--- config.mk ---
export PLATFORM = ihp-sg13g2
export DESIGN_NAME = pwls_channel_scheduler
export DESIGN_NICKNAME = d
export VERILOG_FILES = /design/src/rtl/pwls_sched_pkg.sv /design/src/rtl/pwls_rf_port_arbiter.sv /design/src/rtl/pwls_channel_scheduler.sv
export SDC_FILE = /design/constraint.sdc
export NUM_CORES = 1
export LEC_CHECK = 0
export ABC_AREA = 1
export BUFFER_PORTS_ARGS = -buffer_cell sg13g2_buf_2
export CAP_MARGIN = 5
export CORE_AREA = 25 25 88 91
export DETAILED_ROUTE_END_ITERATION = 6
export DIE_AREA = 0 0 113 116
export PLACE_DENSITY_LB_ADDON = 0.12
export RECOVER_POWER = 25
export SYNTH_ARGS = -nofsm -noshare
export SYNTH_HDL_FRONTEND = slang
export SYNTH_SLANG_ARGS = --single-unit
--- constraint.sdc ---
create_clock -name clk -period 0.93 [get_ports clk]
set_clock_uncertainty 0.2 [all_clocks]
set_input_delay 0.0465 -clock clk [delete_from_list [all_inputs] [get_ports clk]]
set_output_delay 0.0465 -clock clk [all_outputs]
set_load 0.01 [all_outputs]
--- src/rtl/pwls_sched_pkg.sv ---
// pwls_sched_pkg: shared FSM states, ALU micro-op codes and frame constants
package pwls_sched_pkg;
  typedef enum logic [2:0] {IDLE, LOAD, PHASE, SHAPE, SCALE, ACCUM, DONE} state_t;
  typedef enum logic [2:0] {
    OP_NOP   = 3'd0,
    OP_PHASE = 3'd1,
    OP_SHAPE = 3'd2,
    OP_SCALE = 3'd3,
    OP_ACCUM = 3'd4
  } alu_op_t;
  localparam int STAGES_PER_CH = 5;
  function automatic alu_op_t op_of(state_t s);
    return s == PHASE ? OP_PHASE :
           s == SHAPE ? OP_SHAPE :
           s == SCALE ? OP_SCALE :
           s == ACCUM ? OP_ACCUM : OP_NOP;
  endfunction
endpackage

--- src/rtl/pwls_rf_port_arbiter.sv ---
// pwls_rf_port_arbiter: shares the single register-file port between scheduler reads and host writes
module pwls_rf_port_arbiter #(
  parameter int CH_BITS = 2
) (
  input  logic               sched_load_i,
  input  logic [CH_BITS-1:0] sched_chan_i,
  input  logic               wr_req_i,
  input  logic [CH_BITS-1:0] wr_chan_i,
  output logic               wr_ack_o,
  output logic               rf_wr_en_o,
  output logic               rf_rd_en_o,
  output logic [CH_BITS-1:0] rf_chan_o
);
  assign wr_ack_o   = wr_req_i & ~sched_load_i;
  assign rf_wr_en_o = wr_ack_o;
  assign rf_rd_en_o = sched_load_i;
  assign rf_chan_o  = wr_ack_o ? wr_chan_i : sched_chan_i;
endmodule

--- src/rtl/pwls_channel_scheduler.sv ---
// pwls_channel_scheduler: per-frame micro-sequencer sharing one ALU across all voices
module pwls_channel_scheduler
  import pwls_sched_pkg::*;
#(
  parameter int NUM_CHANNELS = 4,
  parameter int CH_BITS      = (NUM_CHANNELS > 1) ? $clog2(NUM_CHANNELS) : 1,
  parameter int REG_BITS     = 3
) (
  input  logic                    clk,
  input  logic                    rst_n,
  input  logic                    sample_tick,
  input  logic [NUM_CHANNELS-1:0] chan_enable,
  output logic                    rf_rd_en,
  output logic [CH_BITS-1:0]      rf_chan,
  output logic                    rf_wr_en,
  input  logic                    wr_req,
  input  logic [CH_BITS-1:0]      wr_chan,
  input  logic [REG_BITS-1:0]     wr_reg,
  output logic                    wr_ack,
  output logic                    alu_en,
  output logic [2:0]              alu_op,
  output logic                    acc_clear,
  output logic                    out_valid,
  input  logic                    out_ready,
  output logic                    busy,
  output logic                    overrun,
  input  logic                    overrun_clr
);
  state_t             state_q, state_d;
  logic [CH_BITS-1:0] ch_q, ch_d;
  logic               en_q, en_d;
  logic               overrun_q, overrun_d;
  logic               last_ch;
  // The register index travels to the register file directly; nothing here decodes it.
  logic               unused_wr_reg;
  assign unused_wr_reg = ^wr_reg;
  assign last_ch = ch_q == CH_BITS'(NUM_CHANNELS - 1);
  always_ff @(posedge clk or negedge rst_n) begin
    if (!rst_n) begin
      state_q   <= IDLE;
      ch_q      <= '0;
      en_q      <= 1'b0;
      overrun_q <= 1'b0;
    end else begin
      state_q   <= state_d;
      ch_q      <= ch_d;
      en_q      <= en_d;
      overrun_q <= overrun_d;
    end
  end
  always_comb begin
    state_d = state_q;
    ch_d    = ch_q;
    en_d    = en_q;
    case (state_q)
      IDLE:    state_d = sample_tick ? LOAD : IDLE;
      LOAD: begin
        state_d = PHASE;
        en_d    = chan_enable[ch_q];
      end
      PHASE:   state_d = SHAPE;
      SHAPE:   state_d = SCALE;
      SCALE:   state_d = ACCUM;
      ACCUM: begin
        state_d = last_ch ? DONE : LOAD;
        ch_d    = last_ch ? '0 : ch_q + CH_BITS'(1);
      end
      DONE:    state_d = out_ready ? IDLE : DONE;
      default: state_d = IDLE;
    endcase
    // A dropped tick wins over a same-cycle clear so no overrun is ever lost.
    overrun_d = (sample_tick && state_q != IDLE) || (overrun_q && !overrun_clr);
  end
  always_comb begin
    alu_op    = op_of(state_q);
    alu_en    = (alu_op != OP_NOP) && en_q;
    acc_clear = (state_q == LOAD) && (ch_q == '0);
    out_valid = state_q == DONE;
    busy      = state_q != IDLE;
    overrun   = overrun_q;
  end
  pwls_rf_port_arbiter #(.CH_BITS(CH_BITS)) u_arb (
    .sched_load_i (state_q == LOAD),
    .sched_chan_i (ch_q),
    .wr_req_i     (wr_req),
    .wr_chan_i    (wr_chan),
    .wr_ack_o     (wr_ack),
    .rf_wr_en_o   (rf_wr_en),
    .rf_rd_en_o   (rf_rd_en),
    .rf_chan_o    (rf_chan)
  );
endmodule

## Word-level counts from Yosys, hierarchy flattened

Index checks and enable logic that the tools add are counted.

| cells by class | value |
|---|---|
| $add $sub $neg | 1 |
| multiply operators | 0 |
| divide/modulo/power cells | 0 |
| magnitude comparators | 1 |
| equal/unequal tests | 7 |
| shift-type cells | 0 |
| mux-type cells | 12 |
| bitwise logic cells | 2 |
| reduce and logical (&&, ||, !) cells | 10 |

Operators by type and width:

| operator | count |
|---|---|
| $pmux W3 S7 | 1 |
| $mux W3 | 6 |
| $eq A3 B3 Y1 const B | 3 |
| $eq A3 B2 Y1 const B | 2 |
| $reduce_bool A3 Y1 | 2 |
| $logic_and A1 B1 Y1 | 4 |
| $mux W2 | 2 |
| $eq A3 B1 Y1 const B | 1 |
| $logic_not A3 Y1 | 1 |
| $lt A2 B3 Y1 const B | 1 |
| $add A2 B1 Y2 const B | 1 |
| $bmux W1 S2 | 1 |
| $eq A2 B2 Y1 const B | 1 |
| $logic_not A2 Y1 | 1 |
| $mux W1 | 2 |
| $and A1 B1 Y1 | 1 |
| $logic_not A1 Y1 | 1 |
| $logic_or A1 B1 Y1 | 1 |
| $not A1 Y1 | 1 |

| storage, ports and cells | value |
|---|---|
| flip-flop bits (word level) | 7 |
| bits in latches | 0 |
| bits in writable memories | 0 |
| ROM bits | 0 |
| input bits | 15 |
| output and inout port bits | 13 |
| word-level logic and storage cells | 37 |
| memories kept | 0 |

## Logic depth before layout (Yosys ltp)

Gate-level depths: netlist of run 1.

| depth | value |
|---|---|
| depth after elaboration | 7 |
| depth in mapped cells | 6 |
| gate-level depth less buffers | 6 |

## By module

A second synthesis of run 1 with hierarchy kept.

| second synthesis, totals | value |
|---|---|
| cells, all modules | 69 |
| area total of the unflattened synthesis | 840.0 µm² |

Modules (own cells, without submodules):

| module | times used | cells each | area each (µm²) | sequential area each (µm²) |
|---|---|---|---|---|
| pwls_channel_scheduler | 1 | 58 | 751.1 | 342.9 |
| pwls_rf_port_arbiter | 1 | 11 | 88.9 | 0.0 |

## Worst setup path after synthesis of run 1

Ideal clock, no wire load.

| timing path | value |
|---|---|
| path type | reg2reg |
| start point | register state_q[2] |
| end point | register state_q[2] |
| library setup time | 0.120 ns |
| arrival | 0.630 ns |
| required time | 0.610 ns |
| setup slack | -0.020 ns |
| stages on the path, launching flop included | 5 |
| buffers on the path | 0 |
| clock period less this slack | 0.950 ns |
| path through | dfrbpq_1 inv_4 nor3_1 nand2b_1 nand3_1 |

| on the way | value |
|---|---|
| word-level cells in the longest chain between the ends | 2 |

Ends and longest elaborated chain:

| item | line | RTL |
|---|---|---|
| start, declared | pwls_channel_scheduler.sv:29 | `state_t state_q, state_d;` |
| start signal, assigned | pwls_channel_scheduler.sv:45 | `state_q <= state_d;` |
| $eq A3 B3 Y1 | n/a |  |
| named net out_valid | pwls_channel_scheduler.sv:23 | `output logic out_valid,` |
| $pmux W3 S7 | pwls_channel_scheduler.sv:55 | `case (state_q)` |
| named net state_d[2] | pwls_channel_scheduler.sv:29 |  |

The timed path passes the listed nets, and every way through them passes these cells.
A chain may end at the register's enable or synchronous reset.

## Worst setup path in the final report of run 1

| timing path | value |
|---|---|
| start point | register state_q[1] |
| end point | output alu_op[0] |

| on the way | value |
|---|---|
| word-level cells in the longest chain between the ends | 4 |

Ends and longest elaborated chain:

| item | line | RTL |
|---|---|---|
| $eq A3 B3 Y1 | pwls_sched_pkg.sv:15 | `s == SCALE ? OP_SCALE :` |
| $mux W3 | pwls_sched_pkg.sv:15 |  |
| $mux W3 | pwls_sched_pkg.sv:14 | `s == SHAPE ? OP_SHAPE :` |
| $mux W3 * | pwls_sched_pkg.sv:13 | `return s == PHASE ? OP_PHASE :` |
| end, declared | pwls_channel_scheduler.sv:21 | `output logic [2:0] alu_op,` |

Mark *: on every way between the ends. The rest lies on a longest branch, timed or not.

==> qor.csv, run 1 <==
metric,value,unit
crit_path_start_kind,register,
cts_tree,done,
p_per_area,1280,mW/mm^2
first_pass_iters,3,
post-place-ws,-25.3,ps
ys_seq_elements,7,
antenna_cells,0,
required,680,ps
drt-vias-per-instance,4.54,
peakVddDrop,6.26,mV
ys_warn_count,1,
synth_ff_type,dfrbpq_1,
die_area,0.0131,mm^2
min_period,1050,ps
grt_max_degree,8,
area_growth,77.7,%
io_buffers,24,
arrival,810,ps
fin_crit_sh,113,%
drt_iter0_drc,34,
synth_cells,66,
cts_buffers,3,
worstSetupPathType,register to output port,
setup_slack,-123,ps
relSlewSlack,91.5,%
synth-seq-area-share,41.3,%
drv_slew,0,
grt_pass1_wl,3.88,mm
drv_cap,0,
syn_avg_cell_area,12.6,um^2
gr-total-overflow,0,
rsz0062_at_grt,true,
hold_violations,0,
finish.instance_area,0.00148,mm^2
num_tap_cells,0,
cts_root_buf,buf_2,
postPlaceCellArea,0.00116,mm^2
cts.sinks,7,
drive_gt1_share,43.1,%
antenna_found_initial,0,
initial_core_util,20.7,%
rows,17,
path_delay_family,simple AND/OR/NAND/NOR gates,
insertion_delay,160,ps
critical_path.cell_chain,nor2_1 > nand2_1 > nor2b_2 > inv_1 > buf_2,
fp.dieW,113,um
p_leak,166,nW
hold_ws,9.18,ps
cp_slowest_cell,dfrbpq_2,
dr_total_vias,558,
slowest_delay,220,ps
grt_use_total,2.80,%
hold_start,chan_enable[3],
ioPinCount,28,
path_max_fanout,4,
dp_hpwl,1.98,mm
path_buf_inv,2,
total_power,1.89,mW
synthesis.area,831,um^2
ant_nets,0,
tightest_slew,213,ps
drc,0,
rr_startpoint,state_q[2],
htreeDepth,1,
cp-startpoint,state_q[1],
path_clk_slew,60,ps
grt_pass1_vias,619,
yosys.cell_types.count,19,
status,finished with violations,
final_nets,139,
drt_wl_total,2.53,mm
routedWlPerCell,20.6,um
fanout_violations,0,
setup_viol,18,
fmax,949,MHz
core_area,0.00401,mm^2
die_y,116,um
cp-end-kind,output port,
violations,setup timing,
place.gp.congestion,0.500,
synth_nets,81,
clock_path_buffers,2,
hp-class,input pin to register,
==> cell usage in the layout, fill, tap and decap left out, types with 4 or more instances in the layout <==
master and n:
dlygate4sd3_1 6, buf_8 5, buf_1 19, nand3_1 5, nor2_2 4, inv_1 10
dfrbpq_1 4, nor2_1 5, nand2_2 5, nand2_1 9, buf_2 27
==> per-stage QoR <==
stage               TNS, ps  utilization, %  std cells
finish                -1580            36.8        123
global route          -2750            36.8        123
CTS                   -1570            35.4        120
detailed placement    -78.9            29.0        102
global placement      -59.9            29.0        102
floorplan                 0               -         66
==> power breakdown <==
part / internal (mW) / switching, mW / total (mW)
combinational: 0.549 / 0.506 / 1.06
clock: 0.0672 / 0.0808 / 0.148
sequential: 0.608 / 0.0821 / 0.690
total: 1.22 / 0.669 / 1.89
==> worst register-to-register path, stage delays in order, from the launching register on <==
cell	delay (ps)
dfrbpq_2	230
buf_1	80
nand3_1	120
buf_2	120
nor2_2	60
nand2_1	60
o21ai_1	40
==> cell families after synthesis <==
family,count (synthesis),synth area share (%)
compound gates,7,7.86
flops,7,41.3
buf+inv,15,11.8
simple gates,36,37.3
xor+xnor,1,1.75
==> cells in the mapped netlist (2+ instances only) <==
master | instances | area share (%)
nand2_1 | 12 | 10
nor2b_1 | 3 | 3.3
a21oi_1 | 4 | 4.4
o21ai_1 | 2 | 2.2
inv_1 | 10 | 6.6
nor2_1 | 7 | 6.1
inv_4 | 2 | 2.6
nand2_2 | 2 | 2.6
inv_2 | 2 | 1.7
dfrbpq_1 | 7 | 41
nor2_2 | 2 | 2.6
nand3_1 | 5 | 5.5
nand2b_1 | 2 | 2.2
==> registers in the layout, indices dropped and copies added (netlist names) <==
signal and count:
ch_q 2, en_q 1, overrun 1, state_q 3
==> metal layers <==
metal	vias to the layer above	global-route usage, %	routed length, um
Metal3	2	5.24	1310
Metal2	237	6.01	1210
Metal5	-	0	0
Metal4	0	0	10
Metal1	319	-	-
==> cell type report <==
type / count / area [um^2]
multi-input cells: 44 / 425
inverters: 14 / 99.8
clock buffers: 3 / 27.2
clock inverters: 1 / 5.44
repair buffers: 54 / 572
flip-flops and latches: 7 / 348
fillers: 281 / 2530
==> final timing paths <==
| check | cells past startpoint | endpoint | slack [ps] |
|---|---|---|---|
| setup / recovery | 5 | alu_op[0] | -120 |
| hold reg to reg | 2 | overrun | 100 |
| min in group asynchronous | 2 | state_q[0] | 380 |
| hold / removal | 6 | en_q | 9 |
| max in group asynchronous | 2 | ch_q[0] | 120 |
| setup reg to reg | 6 | ch_q[1] | -100 |
==> what timing repair did <==
action | 4_1_cts | 5_1_grt
endpoints found under the hold margin | 12 | 0
pin swaps | 7 | 2
endpoints found under the setup margin | 18 | 19
gates resized for setup | 14 | 7
hold buffers | 6 | 0
setup buffers | 9 | 5
Power figures use the tool's default switching activity.
==> inputs of run 2 (changes only) <==
--- a/config.mk
+++ b/config.mk
@@ -16,3 +16,4 @@
 export SYNTH_ARGS = -nofsm -noshare
 export SYNTH_HDL_FRONTEND = slang
 export SYNTH_SLANG_ARGS = --single-unit
+export TNS_END_PERCENT = 10
==> run 2 against run 1 <==
- the flow still finishes with violations (setup timing)
- critical path depth increased by 2
- wire length decreased by 5.1%
- first-iteration DRC count decreased by 32%
- die area unchanged
- cell area decreased by 6.8%
- clock power about the same
- critical path type unchanged
- largest cell class unchanged
==> qor.csv, run 2 (synthesis gave the netlist of run 1 again) <==
metric,value,unit,change
status,finished with violations,,
violations,setup timing,,
antenna_cells,0,,unchanged
p_leak,169,nW,+1.8%
min_period,1060,ps,+3.16 ps
final_cell_mix,"27 x buf_2, 15 x buf_1, 10 x nand2_1, 10 x inv_1, 6 x dlygate4sd3_1",,
num_tap_cells,0,,unchanged
cp-end-kind,output port,,
hold_violations,0,,unchanged
fin_crit_sh,114,%,+0.34 points
first_pass_iters,3,,unchanged
place.gp.congestion,0.500,,unchanged
initial_core_util,20.7,%,unchanged
ant_nets,0,,unchanged
rsz0062_at_grt,true,,
setup_viol,15,,-3
slowest_delay,220,ps,about the same
ioPinCount,28,,unchanged
cts_root_buf,buf_2,,
dp_hpwl,1.98,mm,unchanged
route.metal4.wl,12,um,+20%
hold_ws,7.55,ps,-1.63 ps
grt_use_total,2.68,%,-0.13 points
gr-total-overflow,0,,unchanged
drt_wl_total,2.40,mm,-5.1%
grt_max_degree,8,,unchanged
io_buffers,24,,unchanged
routedWlPerCell,20.7,um,+0.63%
path_max_fanout,5,,+1
area_growth,65.7,%,
antenna_found_initial,0,,unchanged
rr_startpoint,state_q[2],,
drc,0,,unchanged
tightest_slew,209,ps,-3.74 ps
post-place-ws,-25.3,ps,unchanged
path_clk_slew,60,ps,about the same
required,680,ps,about the same
rows,17,,unchanged
arrival,810,ps,about the same
drt-vias-per-instance,4.59,,+1.1%
worstSetupPathType,register to output port,,
regMostFlops,state_q,,
fmax,946,MHz,-0.30%
cts.sinks,7,,unchanged
largestRegisters,"state_q: 3 flops, ch_q: 2 flops",,
crit_path_start_kind,register,,
cp-startpoint,state_q[0],,
critical_path.cell_chain,inv_2 > nor2_2 > nand2_2 > nand2_2 > nor2_2 > a21oi_1 > buf_2,,
final_nets,132,,-5.0%
total_power,1.76,mW,-6.9%
clock_path_buffers,2,,unchanged
drive_gt1_share,43.1,%,about the same
cts_buffers,3,,unchanged
drv_cap,0,,unchanged
grt_pass1_vias,579,,-6.5%
insertion_delay,160,ps,about the same
wl_metal2,1.13,mm,-6.6%
dr_total_vias,532,,-4.7%
hp-class,input pin to register,,
wl_metal3,1.26,mm,-4.0%
die_area,0.0131,mm^2,unchanged
p_per_area,1280,mW/mm^2,-0.15%
drv_slew,0,,unchanged
core_area,0.00401,mm^2,unchanged
cp_slowest_cell,dfrbpq_2,,
final_common_cell,buf_2,,
largest_reg_flops,3,,unchanged
die_y,116,um,unchanged
drt_iter0_drc,23,,-32%
fanout_violations,0,,unchanged
htreeDepth,1,,unchanged
peakVddDrop,6.26,mV,+0.11%
cts_tree,done,,
hold_start,chan_enable[3],,
relSlewSlack,91.7,%,+0.15 points
grt_pass1_wl,3.67,mm,-5.4%
fp.dieW,113,um,unchanged
setup_slack,-127,ps,-3.16 ps
## run 2: cell count changes in the layout (fill, tap and decap cells not counted)
| cell | previous run | this run |
|---|---|---|
| nor2_2 | 4 | 5 |
| buf_1 | 19 | 15 |
| nor2_1 | 5 | 4 |
| nand2_1 | 9 | 10 |
| nand2_2 | 5 | 4 |
| buf_8 | 5 | 2 |
## run 2: path summary, 6_finish.rpt
| check | to | slack [ps] | cells past startpoint |
|---|---|---|---|
| min in group asynchronous | state_q[0] | 380 | 2 |
| max in group asynchronous | ch_q[0] | 120 | 2 |
| setup / recovery | rf_chan[0] | -130 | 7 |
| hold / removal | en_q | 8 | 6 |
| setup reg to reg | ch_q[0] | -50 | 4 |
| hold reg to reg | overrun | 100 | 2 |
## run 2: layout make-up
type | count | area (um^2)
Fill cell | 290 | 2630
Timing Repair Buffer | 47 | 472
Multi-Input combinational cell | 44 | 425
Sequential cell | 7 | 348
Inverter | 14 | 99.8
Clock buffer | 3 | 27.2
Clock inverter | 1 | 5.44
## run 2: power breakdown
group	total [mW]	internal, mW	switching, mW
clock network	0.148	0.0672	0.0805
logic	0.925	0.459	0.466
registers	0.691	0.608	0.0827
## run 2: worst max-delay path: cells and delay by family, from the launching register on
kind	cells	cell delay, ps
compound gates	1	60
buf+inv	2	140
simple gates	4	240
flops	1	220
## run 2: repair_timing
action / CTS / global route
hold endpoints to repair: 12 / 0
pin swaps: 3 / 4
setup buffers: 2 / 2
endpoints found under the setup margin: 18 / 19
resized for setup: 10 / 3
hold buffers: 6 / 0
## run 2: metrics by stage
step | utilization, % | area (um^2) | instances | setup TNS (ps)
2_1_floorplan | - | 840 | 66 | 0
3_3_place_gp | 29.0 | 1160 | 102 | -59.9
3_5_place_dp | 29.0 | 1160 | 102 | -78.9
4_1_cts | 33.8 | 1360 | 114 | -1360
5_1_grt | 34.3 | 1380 | 116 | -2370
6_report | 34.3 | 1380 | 116 | -1210
## run 2: per-layer routing
metal   track usage (%)  vias up  share of wire [%]
Metal3             5.07        4                 52
Metal2             5.66      220                 47
Metal4                0        0               0.50
Metal5                0        -                  0
Metal1                -      308                  -
==> inputs of run 3 (changes only) <==
--- a/config.mk
+++ b/config.mk
@@ -9,10 +9,10 @@
 export BUFFER_PORTS_ARGS = -buffer_cell sg13g2_buf_2
 export CAP_MARGIN = 5
 export CORE_AREA = 25 25 88 91
+export CTS_CLUSTER_DIAMETER = 30
 export DETAILED_ROUTE_END_ITERATION = 6
 export DIE_AREA = 0 0 113 116
 export PLACE_DENSITY_LB_ADDON = 0.12
-export RECOVER_POWER = 25
 export SYNTH_ARGS = -nofsm -noshare
 export SYNTH_HDL_FRONTEND = slang
 export SYNTH_SLANG_ARGS = --single-unit
==> run 3 against run 2 <==
- the flow still finishes with violations (setup timing)
- count of clock-buffer cells in the layout unchanged
- maximum frequency about the same
- flip-flop and latch count unchanged
- sequential power about the same
- sequential share of layout area down 0.067 points
- final cell count unchanged
- non-clock buffer count unchanged
- via count down 1.1%
- power up 0.22%
- clock power about the same
- largest cell class unchanged
==> qor.csv, run 3 (synthesis gave the netlist of run 1 again) <==
metric,value,unit,change
status,finished with violations,,
violations,setup timing,,
cts_buffers,3,,unchanged
wl_metal2,1.12,mm,-0.88%
hp-class,input pin to register,,
final_common_cell,buf_2,,
io_buffers,24,,unchanged
largestRegisters,"state_q: 3 flops, ch_q: 2 flops",,
rsz0062_at_grt,true,,
fanout_violations,0,,unchanged
clock_path_buffers,2,,unchanged
grt_pass1_wl,3.67,mm,unchanged
critPathCapture,rf_wr_en,,
r2r-end,ch_q[0],,
cp-startpoint,state_q[1],,
drt_iter0_drc,23,,unchanged
ant_nets,0,,unchanged
drv_slew,0,,unchanged
grt_max_degree,8,,unchanged
post-place-ws,-25.3,ps,unchanged
reg2reg_slack,-50,ps,about the same
postPlaceCellArea,0.00116,mm^2,unchanged
cts_root_buf,buf_2,,
antenna_found_initial,0,,unchanged
grt_pass1_vias,579,,unchanged
crit_path_start_kind,register,,
place.gp.congestion,0.500,,unchanged
worstSetupPathType,register to output port,,
wl_metal3,1.25,mm,-0.40%
setup_slack,-127,ps,-0.0670 ps
fp.dieW,113,um,unchanged
ioPinCount,28,,unchanged
rows,17,,unchanged
fmax,946,MHz,about the same
initial_core_util,20.7,%,unchanged
drive_gt1_share,44.8,%,+1.7 points
largest_reg_flops,3,,unchanged
min_period,1060,ps,+0.0670 ps
drt-vias-per-instance,4.53,,-1.1%
final_util,34.4,%,+0.090 points
cts.sinks,7,,unchanged
core_area,0.00401,mm^2,unchanged
finish.instance_area,0.00138,mm^2,+0.26%
dr_total_vias,526,,-1.1%
regMostFlops,state_q,,
total_power,1.77,mW,+0.22%
path_max_fanout,5,,unchanged
setup_viol,15,,unchanged
cts_tree,done,,
drc,0,,unchanged
hold_violations,0,,unchanged
final_nets,132,,unchanged
drt_wl_total,2.40,mm,-0.12%
hold_ws,7.62,ps,+0.0716 ps
hold_start,chan_enable[3],,
htreeDepth,1,,unchanged
arrival,810,ps,about the same
tightest_slew,165,ps,-43.9 ps
antenna_cells,0,,unchanged
die_area,0.0131,mm^2,unchanged
gr-total-overflow,0,,unchanged
first_pass_iters,4,,+1
drv_cap,0,,unchanged
dp_hpwl,1.98,mm,unchanged
final_cell_mix,"29 x buf_2, 13 x buf_1, 10 x nand2_1, 10 x inv_1, 6 x dlygate4sd3_1",,
p_per_area,1280,mW/mm^2,about the same
routedWlPerCell,20.7,um,-0.12%
insertion_delay,160,ps,about the same
area_growth,66.2,%,
reg2reg_depth,4,,unchanged
required,680,ps,about the same
cp-end-kind,output port,,
rr_startpoint,state_q[2],,
highest_layer,Metal4,,
route.metal4.wl,25,um,+110%
fin_crit_sh,114,%,about the same
die_y,116,um,unchanged
num_tap_cells,0,,unchanged
path_clk_slew,60,ps,about the same
relSlewSlack,93.4,%,+1.8 points
grt_use_total,2.68,%,unchanged
p_leak,169,nW,about the same
peakVddDrop,6.26,mV,about the same
-- run 3: power by group --
group          switching, mW  internal [mW]
Clock                 0.0805         0.0672
Combinational          0.466          0.462
Sequential            0.0830          0.608
Total                  0.629           1.14
-- run 3: per-stage QoR --
stage	TNS [ps]	instances
final	-1200	116
after global routing	-2370	116
after CTS	-1360	114
after detailed placement	-78.9	102
after global placement	-59.9	102
after floorplan	0	66
-- run 3: timing repair --
| item | CTS | global route |
|---|---|---|
| setup buffers | 2 | 2 |
| endpoints found under the hold margin | 12 | 0 |
| pin swaps | 3 | 4 |
| hold buffers | 6 | 0 |
| setup endpoints to repair | 18 | 19 |
| gates resized for setup | 10 | 3 |
-- run 3: layout make-up --
class	instances	area [um^2]
Clock inverter	1	5.44
Fill cell	288	2630
Multi-Input combinational cell	44	425
Clock buffer	3	27.2
Inverter	14	99.8
Timing Repair Buffer	47	475
Sequential cell	7	348
-- run 3: worst min path at each step --
stage               depth (start not counted)  endpoint
floorplan                                   1   overrun
global placement                            2   overrun
detailed placement                          2   overrun
CTS                                         6      en_q
global route                                5      en_q
finish                                      6      en_q
-- run 3: per-layer routing --
layer | vias to the layer above | global-route usage [%]
Metal1 | 308 | -
Metal2 | 216 | 5.66
Metal3 | 2 | 5.07
Metal4 | 0 | 0
Metal5 | - | 0
-- run 3: worst max-delay path, stage by stage, from the launching register on --
cell and delay (ps):
dfrbpq_2 220, inv_4 30, buf_8 70, nand2_2 40, nand2_2 80, buf_1 90
inv_2 30, buf_2 80
